<file path="src/rtl/params_pkg.sv">
// params_pkg: shared types and constants for the miss initiator
package params_pkg;
  localparam int DEF_LINE_BYTES = 16;
  localparam int LINE_OFFSET_BITS = $clog2(DEF_LINE_BYTES);
  typedef logic [DEF_LINE_BYTES*8-1:0] line_t;
  typedef enum logic [2:0] {IDLE, WB, RD, WAIT, RESP} miss_state_e;
endpackage

</file>
<file path="src/rtl/mem_miss_initiator.sv">
// mem_miss_initiator: one-at-a-time cache miss engine issuing optional writeback, then refill read
module mem_miss_initiator
  import params_pkg::*;
#(
  parameter int ADDR_WIDTH = 32,
  parameter int LINE_BYTES = 16,
  parameter int TIMEOUT_CYCLES = 64
) (
  input  logic                    clk,
  input  logic                    rstn,
  input  logic                    miss_valid,
  output logic                    miss_ready,
  input  logic [ADDR_WIDTH-1:0]   miss_addr,
  input  logic                    evict_dirty,
  input  logic [ADDR_WIDTH-1:0]   evict_addr,
  input  logic [LINE_BYTES*8-1:0] evict_data,
  output logic                    fill_valid,
  input  logic                    fill_ready,
  output logic [ADDR_WIDTH-1:0]   fill_addr,
  output logic [LINE_BYTES*8-1:0] fill_data,
  output logic                    fill_err,
  output logic                    mem_req,
  output logic                    mem_we,
  output logic [ADDR_WIDTH-1:0]   mem_addr,
  output logic [LINE_BYTES*8-1:0] mem_wdata,
  input  logic                    mem_gnt,
  input  logic                    mem_rvalid,
  input  logic [LINE_BYTES*8-1:0] mem_rdata,
  output logic                    stray_o,
  output logic                    busy_o
);
  localparam int LW = LINE_BYTES*8;
  localparam int CW = $clog2(TIMEOUT_CYCLES+1);
  localparam logic [ADDR_WIDTH-1:0] ALIGN_MASK = ~ADDR_WIDTH'(LINE_BYTES-1);
  miss_state_e state, state_n;
  logic [ADDR_WIDTH-1:0] miss_q, evict_q;
  logic [LW-1:0] evict_data_q;
  logic [CW-1:0] cnt;
  logic timeout;
  always_comb begin
    state_n = state;
    timeout = cnt == CW'(TIMEOUT_CYCLES);
    case (state)
      IDLE: state_n = miss_valid ? (evict_dirty ? WB : RD) : IDLE;
      WB: state_n = mem_gnt ? RD : WB;
      RD: state_n = mem_gnt ? WAIT : RD;
      WAIT: state_n = (mem_rvalid || timeout) ? RESP : WAIT;
      RESP: state_n = fill_ready ? IDLE : RESP;
      default: state_n = IDLE;
    endcase
    miss_ready = state == IDLE;
    busy_o = state != IDLE;
    fill_valid = state == RESP;
    fill_addr = miss_q;
    mem_req = state == WB || state == RD;
    mem_we = state == WB;
    mem_addr = state == WB ? evict_q : state == RD ? miss_q : '0;
    mem_wdata = state == WB ? evict_data_q : '0;
  end
  always_ff @(posedge clk or negedge rstn) begin
    if (!rstn) begin
      state <= IDLE;
      miss_q <= '0;
      evict_q <= '0;
      evict_data_q <= '0;
      cnt <= '0;
      fill_data <= '0;
      fill_err <= 1'b0;
      stray_o <= 1'b0;
    end else begin
      state <= state_n;
      if (state == IDLE && miss_valid) begin
        miss_q <= miss_addr & ALIGN_MASK;
        evict_q <= evict_addr & ALIGN_MASK;
        evict_data_q <= evict_data;
      end
      if (state == RD && mem_gnt) cnt <= '0;
      else if (state == WAIT && !timeout) cnt <= cnt + CW'(1);
      // a response arriving in the timeout cycle still counts as success
      if (state == WAIT && mem_rvalid) begin
        fill_data <= mem_rdata;
        fill_err <= 1'b0;
      end else if (state == WAIT && timeout) begin
        fill_data <= '0;
        fill_err <= 1'b1;
      end
      if (mem_rvalid && state != WAIT) stray_o <= 1'b1;
    end
  end
endmodule

</file>
<file path="config.mk">
export PLATFORM = asap7
export DESIGN_NAME = mem_miss_initiator
export DESIGN_NICKNAME = d
export VERILOG_FILES = /design/src/rtl/params_pkg.sv /design/src/rtl/mem_miss_initiator.sv
export SDC_FILE = /design/constraint.sdc
export NUM_CORES = 1
export LEC_CHECK = 0
export BUFFER_PORTS_ARGS = -buffer_cell BUFx4_ASAP7_75t_R
export CORE_MARGIN = 1.2
export CORE_UTILIZATION = 50
export CORNER = BC
export CTS_BUF_LIST = BUFx16f_ASAP7_75t_R
export DETAILED_ROUTE_END_ITERATION = 6
export PLACE_DENSITY = 0.86
export SLEW_MARGIN = 10
export SYNTH_ARGS = -nofsm -noshare
export SYNTH_HDL_FRONTEND = slang
export SYNTH_SLANG_ARGS = --single-unit
</file>
<file path="constraint.sdc">
# times in ps, capacitances in fF
create_clock -name clk -period 220 [get_ports clk]
set_input_delay 44 -clock clk [delete_from_list [all_inputs] [get_ports clk]]
set_output_delay 44 -clock clk [all_outputs]
set_load 2 [all_outputs]
</file>
---- Yosys cells after proc, flatten, opt, wreduce, memory -nomap -nowiden ----
Index checks and enable logic that the tools add are counted.
word-level totals
  bits in latches ......................... 0
  register bits after elaboration ......... 324
  memories kept ........................... 0
  bits in read-only memories .............. 0
  memory bits (writable) .................. 0
  output and inout port bits .............. 327
cells by class
  shift operators ......................... 0
  mux-type cells .......................... 16
  bitwise operators ....................... 0
  add/subtract/negate cells ............... 1
  equal/unequal tests ..................... 6
  div/mod/pow operators ................... 0
  multipliers ............................. 0
  $lt $le $gt $ge ......................... 0
  reductions and logical operators ........ 13
operators with widths
  kind                   count
  $mux W128              3
  $mux W32               2
  $pmux W3 S5            1
  $mux W7                2
  $add A7 B1 Y7 const B  1
  $eq A7 B7 Y1 const B   1
  $eq A3 B2 Y1 const B   2
  $logic_and A1 B1 Y1    6
  $mux W2                3
  $mux W3                2
  $reduce_bool A2 Y1     2
  $eq A3 B1 Y1 const B   1
  $eq A3 B3 Y1 const B   1
  $logic_not A3 Y1       1
  $mux W1                3
  $ne A3 B2 Y1 const B   1
  $reduce_bool A3 Y1     1
  $logic_or A1 B1 Y1     2
  $logic_not A1 Y1       1

---- Depth between registers and ports, before layout ----
Gate-level depths: netlist of run 1.
  depth after elaboration ................. 5
  gate-level depth with buffers ........... 8
  gate-level depth less buffers ........... 5

---- Worst setup path after synthesis of run 1 ----
OpenSTA, ideal clock, no wires.
  path kind ............................... reg-to-output
  start ................................... reg state[2]
  end ..................................... out mem_req
  stages on the path, launching flop included .. 7
  required time ........................... 176.0 ps
  data arrival time ....................... 176.9 ps
  setup slack ............................. -0.9 ps
  cells stage by stage .................... DFFASRHQNx1 INVx1 OR3x1 BUFx2 BUFx3 BUFx3 NAND2x1
between the ends
  longest elaborated chain between the ends .. 2
RTL lines
  element                                              RTL line                  RTL
  start, declared                                      mem_miss_initiator.sv:35  miss_state_e state, state_n;
  start signal, assigned                               mem_miss_initiator.sv:71  state <= state_n;
  $eq A3 B1 Y1 / $eq A3 B2 Y1 (equally long branches)  mem_miss_initiator.sv:55  mem_req = state == WB || state == RD;
  $logic_or A1 B1 Y1 *                                 mem_miss_initiator.sv:55
  end, declared                                        mem_miss_initiator.sv:22  output logic mem_req,
Mark *: on every way between the ends. The rest lies on a longest branch, timed or not.

---- Worst setup path in the final report of run 1 ----
  start ................................... reg state[1]
  end ..................................... out mem_wdata[12]
between the ends
  longest elaborated chain between the ends .. 2
RTL lines
  element        RTL line                  RTL
  $eq A3 B1 Y1   mem_miss_initiator.sv:58  mem_wdata = state == WB ? evict_data_q : '0;
  $mux W128      mem_miss_initiator.sv:58
  end, declared  mem_miss_initiator.sv:25  output logic [LINE_BYTES*8-1:0] mem_wdata,
No other way between the ends.

==> flow_summary.json, run 1 <==
{
  "stdcell_count": 2507,
  "synth_warnings": 1,
  "ios": 654,
  "cts_tree": "done",
  "swShare_pct": 37.0,
  "grt_overflow": 0,
  "first_pass_iters": 5,
  "crit_path_start_kind": "flip-flop",
  "setup_tns_ps": -10530,
  "num_vias": 18274,
  "seq_area_frac_synth_pct": 58.7,
  "floorplan.die.height_um": 22.9,
  "final_antenna_net_count": 0,
  "rr_startpoint": "state[1]",
  "synth-main-ff-cell": "DFFASRHQNx1",
  "root_buffer": "BUFx16f",
  "die_w_um": 22.9,
  "grt_usage_pct": 14.2,
  "yosysUniqueCellTypes": 29,
  "grt_first_pass_wirelength_um": 9470,
  "max_cap_viol_count": 0,
  "cts_sinks": 324,
  "portBuffers": 637,
  "p_clk_share_pct": 12.0,
  "syn_avg_cell_area_um2": 0.160,
  "synth_area_leaders": "DFFASRHQNx1 (59%), NOR2x1 (12%), AO21x1 (7.7%)",
  "ys_seq_elements": 324,
  "dr_wl_m3_um": 3550,
  "violations": "negative setup slack",
  "pwr-share-comb_pct": 53.9,
  "grt_setup_unrepaired": "true",
  "final-setup-viol-count": 376,
  "drc": 0,
  "critical_path_required_ps": 176,
  "wl_um": 7270,
  "p_switching_mw": 4.97,
  "leakagePower_nw": 174,
  "drive_gt1_share_pct": 41.5,
  "irDropWorstVdd_mv": 13.8,
  "nNetsFinal": 2672,
  "hold_path.class": "primary input to flip-flop",
  "wl_m4_um": 1230,
  "seqPwrFrac_pct": 34.1,
  "finClkSkew_ps": 6.71,
  "timing.rr.end": "evict_q[29]",
  "r2r_cells": 11,
  "min_to": "evict_data_q[94]",
  "dp.cells": 2371,
  "drt-initial-drc-count": 556,
  "grt_pass1_vias": 16067,
  "utilization_pct": 78.8,
  "powerDensity_nw_per_um2": 41200,
  "antenna_cells": 0,
  "holdPathStages": 2,
  "die-area_um2": 523,
  "fin_crit_ps": 284,
  "syn-cell-area_um2": 209,
  "end_kind": "output port",
  "total_power_mw": 13.4,
  "gp_congestion": 0.614,
  "detail_route.vias_per_cell": 7.29,
  "max_slew.worst_pin.slew_ps": 162,
  "crit_type": "flip-flop to output port",
  "cts_made_buffers": 18,
  "start_util_pct": 50.6,
  "wl_per_cell_um": 2.90,
  "async_flop_share_pct": 100,
  "row_count": 75,
  "netlist.area_leader.share_pct": 58.7,
  "synthCells": 1311,
  "core_area_um2": 413,
  "areaGrowthSynthToFinish_pct": 55.6,
  "setup_ws_ps": -64.4,
  "cp_max_fo": 8,
  "hp-start": "evict_data[94]",
  "wl_m2_um": 1880,
  "slew_violations": 0,
  "yosys.area.top_type": "DFFASRHQNx1",
  "status": "complete, but fails checks",
  "cp.arrival_ps": 240,
  "hold_violations": 0,
  "grt_max_degree": 130,
  "htree_levels": 1,
  "dp_hpwl_um": 4800,
  "cts.path.max_buffers": 3,
  "max_slew_margin_pct": 49.4,
  "insertion_delay_ps": 58,
  "fmax_mhz": 3520,
  "min_period_over_period_pct": 129,
  "r2r_slack_ps": -19,
  "cts.reportedPaths.clkPinSlew_ps": 15,
  "p_int_mw": 8.44
}
[layer usage]
metal | track usage (%) | vias to the layer above
M1 | - | 6095
M2 | 27.3 | 9577
M3 | 27.9 | 2120
M4 | 7.73 | 480
M5 | 7.44 | 2
M6 | 0 | 0
M7 | 0 | -
[stage by stage]
stage	worst slack, ps	area (µm²)	hold slack [ps]
final	-64.4	326	3.64
after global routing	-68.9	326	0.0449
after CTS	-58.4	306	0.00314
after detailed placement	5.57	290	46.2
after global placement	7.23	290	45.8
after floorplan	5.81	224	27.1
[critical path, cell delays in order (launching register included)]
cell	delay, ps
DFFASRHQNx1	44
INVx1	12
OR3x4	36
BUFx4f	18
BUFx12f	16
BUFx12f	18
NOR2x1	9
BUFx4	20
[worst max path at each step]
stage               startpoint       endpoint  slack (ps)
global route          state[1]  mem_wdata[12]         -69
global placement      state[1]  mem_wdata[38]           7
CTS                   state[1]  mem_wdata[56]         -58
detailed placement    state[1]  mem_wdata[42]           6
floorplan             state[1]        mem_req           6
finish                state[1]  mem_wdata[12]         -64
[cells by family (layout without fill, tap and decap cells)]
logic type,count (synthesis),in the layout,share of synthesized area (%)
simple gates,350,351,14.8
compound gates,349,349,17.2
flops,324,324,58.7
buf+inv,284,999,9.09
other cells,2,332,0.0418
xor+xnor,2,2,0.153
[synthesized netlist by cell type, types with 3 or more instances]
library cell  number
OAI21x1            4
OAI22x1           28
INVx1            165
BUFx6f            25
NAND2x1            8
AO32x1           128
OA21x2             3
BUFx2             68
BUFx3              9
AO21x1           185
DFFASRHQNx1      324
OR4x1              5
BUFx12f            3
AND2x2             3
OR5x1              3
AND3x1            36
OR3x1              6
NOR2x1           284
BUFx4f            14
[placed cells by master (no fill, tap or decap), types with 26 or more instances in the layout]
master and n:
BUFx12f 43, INVx1 164, BUFx4f 46, BUFx6f 83
AO32x1 128, NOR2x2 127, BUFx4 556, DFFASRHQNx1 324
BUFx3 36, NOR2x1 157, OAI22x1 28, AND3x1 35
BUFx16f 26, TIEHIx1 324, AO21x1 185
[state kept, by name, summed over array words and instances (netlist names)]
signal and flops:
cnt 7, evict_data_q 128, evict_q 28, fill_addr 28
fill_data 128, fill_err 1, state 3, stray_o 1
[final cells by class]
class	instances	area (µm²)
multi-input combinational	702	75.2
tap	150	4.37
clock inverter	13	0.802
inverter	165	7.29
sequential	324	123
timing repair buffer	802	94.6
clock buffer	19	6.09
tie	332	14.5
fill	1439	87.7
[power by group through the flow]
stage	sequential [mW]	clock, mW	combinational, mW
6_report	4.57	1.61	7.23
5_1_grt	4.60	1.67	7.43
4_1_cts	4.41	1.60	6.13
3_5_place_dp	4.42	0	5.71
3_3_place_gp	4.40	0	5.64
2_1_floorplan	4.32	0	3.63
[timing repair]
item / in CTS / in global routing
endpoints found under the hold margin: 73 / 7
cloned: 6 / 34
hold buffers: 24 / 1
setup buffers: 12 / 32
endpoints found under the setup margin: 160 / 392
pin swaps: 6 / 30
gates resized for setup: 165 / 269
(Power assumes the default switching activity.)
==> run 2, diff against run 1 <==
--- a/config.mk
+++ b/config.mk
@@ -7,11 +7,11 @@
 export LEC_CHECK = 0
 export BUFFER_PORTS_ARGS = -buffer_cell BUFx4_ASAP7_75t_R
 export CORE_MARGIN = 1.2
-export CORE_UTILIZATION = 50
+export CORE_UTILIZATION = 40
 export CORNER = BC
 export CTS_BUF_LIST = BUFx16f_ASAP7_75t_R
 export DETAILED_ROUTE_END_ITERATION = 6
-export PLACE_DENSITY = 0.86
+export PLACE_DENSITY = 0.72
 export SLEW_MARGIN = 10
 export SYNTH_ARGS = -nofsm -noshare
 export SYNTH_HDL_FRONTEND = slang
==> run 2 against run 1 <==
Effect of this change:
- the flow finishes with violations (negative hold slack, negative setup slack)
- global-route usage fell by 2.6 points
- total power fell by 0.13%
- count of clock-buffer cells in the layout did not move
- clock skew fell by 2.3 ps
==> flow_summary.json, run 2 (synthesis results as in run 1) <==
{
  "status": "complete, but fails checks",
  "violations": "negative hold slack, negative setup slack",
  "slew_violations": 0,
  "path_buf_inv": 5,
  "pwr-share-comb_pct": 53.8,
  "crit_slowest_cell": "DFFASRHQNx1",
  "cts_made_buffers": 18,
  "crit_path_start_kind": "flip-flop",
  "max_cap_viol_count": 0,
  "detail_route.vias_per_cell": 6.95,
  "max_slew_margin_pct": 51.6,
  "wl_per_cell_um": 2.66,
  "crit_chain": "INVx2 -> BUFx6f -> OR3x2 -> BUFx6f -> BUFx12f -> NOR2x1 -> BUFx4",
  "nFillCells": 2274,
  "fmax_mhz": 3680,
  "swShare_pct": 36.9,
  "die-area_um2": 639,
  "hold_path.class": "primary input to flip-flop",
  "fin_crit_ps": 272,
  "core_area_um2": 517,
  "cpMostUsedCell": "BUFx6f",
  "rr_startpoint": "state[0]",
  "p_int_mw": 8.45,
  "slowest_delay_ps": 46,
  "crit_type": "flip-flop to output port",
  "dp_hpwl_um": 4670,
  "critical_path_required_ps": 176,
  "cts.path.max_buffers": 3,
  "gp_congestion": 0.603,
  "multi_input_area_um2": 75.8,
  "layout_common_cells": "BUFx4 (482), DFFASRHQNx1 (324), TIEHIx1 (324), AO21x1 (185), INVx1 (162)",
  "wl_um": 6800,
  "drc": 0,
  "areaGrowthSynthToFinish_pct": 58.4,
  "cts_sinks": 324,
  "row_count": 84,
  "setup_tns_ps": -7427,
  "largest_registers": "evict_data_q: 128 flops, fill_data: 128 flops",
  "startpoint": "state[2]",
  "grt_first_pass_wirelength_um": 9410,
  "grt_usage_pct": 11.6,
  "cp_max_fo": 7,
  "grt_max_degree": 130,
  "floorplan.die.height_um": 25.3,
  "max_slew.worst_pin.slew_ps": 155,
  "dp.cells": 2382,
  "seqPwrFrac_pct": 34.0,
  "leakagePower_nw": 179,
  "cts.reportedPaths.clkPinSlew_ps": 23,
  "finClkSkew_ps": 4.42,
  "drive_gt1_share_pct": 42.7,
  "min_period_over_period_pct": 124,
  "drt-initial-drc-count": 391,
  "cp_top_family": "buffers and inverters",
  "grt_setup_unrepaired": "true",
  "start_util_pct": 40.5,
  "grt_pass1_vias": 16288,
  "die_w_um": 25.3,
  "final_antenna_net_count": 0,
  "setup_ws_ps": -51.9,
  "nNetsFinal": 2702,
  "htree_levels": 1,
  "powerDensity_nw_per_um2": 40400,
  "p_clk_share_pct": 12.3,
  "final-setup-viol-count": 201,
  "cts_tree": "done",
  "antenna_cells": 0,
  "num_vias": 17751,
  "fin_hold_ws_ps": -1.50,
  "irDropWorstVdd_mv": 11.9,
  "dp_slack_ps": 2.82,
  "seq_area_um2": 123,
  "final_common_cell": "BUFx4",
  "end_kind": "output port",
  "p_switching_mw": 4.94,
  "hp-start": "evict_data[84]",
  "first_pass_iters": 4,
  "hold_violations": 9,
  "grt_overflow": 0,
  "stdcell_count": 2555,
  "portBuffers": 637,
  "ios": 654,
  "cp.arrival_ps": 228,
  "root_buffer": "BUFx16f",
  "insertion_delay_ps": 56
}
-- run 2: changes by cell type in the layout (fill, tap and decap cells not counted), sizes merged --
cell     previous run  this run
CKINVDC             0         2
INV               178       176
OR3                 6         7
AND2                5         4
BUF               821       851
-- run 2: final timing paths --
kind	end	slack, ps	depth (start not counted)
hold / removal	evict_data_q[84]	-2	2
setup reg to reg	evict_data_q[63]	-10	11
max in group asynchronous	fill_addr[31]	114	4
setup / recovery	mem_wdata[42]	-52	7
hold reg to reg	fill_data[65]	46	2
min in group asynchronous	fill_data[63]	11	3
-- run 2: what timing repair did --
item | CTS | global route
gates resized for setup | 342 | 224
endpoints found under the setup margin | 179 | 438
hold buffers | 59 | 2
hold endpoints to repair | 92 | 2
cloned | 19 | 27
setup buffers | 20 | 25
pin swaps | 17 | 14
-- run 2: cell type report --
type / instances / share of cell area, %
inverter: 165 / 2.21
clock buffer: 19 / 1.84
clock inverter: 13 / 0.440
multi-input combinational: 702 / 22.9
sequential: 324 / 37.0
timing repair buffer: 832 / 29.7
tap: 168 / 1.48
tie: 332 / 4.38
-- run 2: per-layer routing --
metal  GRT usage (%)  wire (µm)  up-vias
M3              22.3       3190     1670
M6                 0          0        0
M5              6.38        621        0
M2              23.2       2000     9453
M4              5.70        978      472
M7                 0          0        -
M1                 -          -     6156
-- run 2: through the flow --
stage	power [mW]	area, µm²	util, %
3_5_place_dp	10.0	289	55.9
6_report	13.4	332	64.1
2_1_floorplan	7.95	224	-
3_3_place_gp	9.99	289	55.9
4_1_cts	12.5	316	61.1
5_1_grt	13.8	332	64.1
-- run 2: power by group through the flow --
stage	logic (mW)	clock network (mW)	registers, mW
floorplan	3.63	0	4.32
CTS	6.45	1.66	4.43
global placement	5.58	0	4.40
global route	7.44	1.72	4.59
finish	7.20	1.65	4.55
detailed placement	5.63	0	4.41
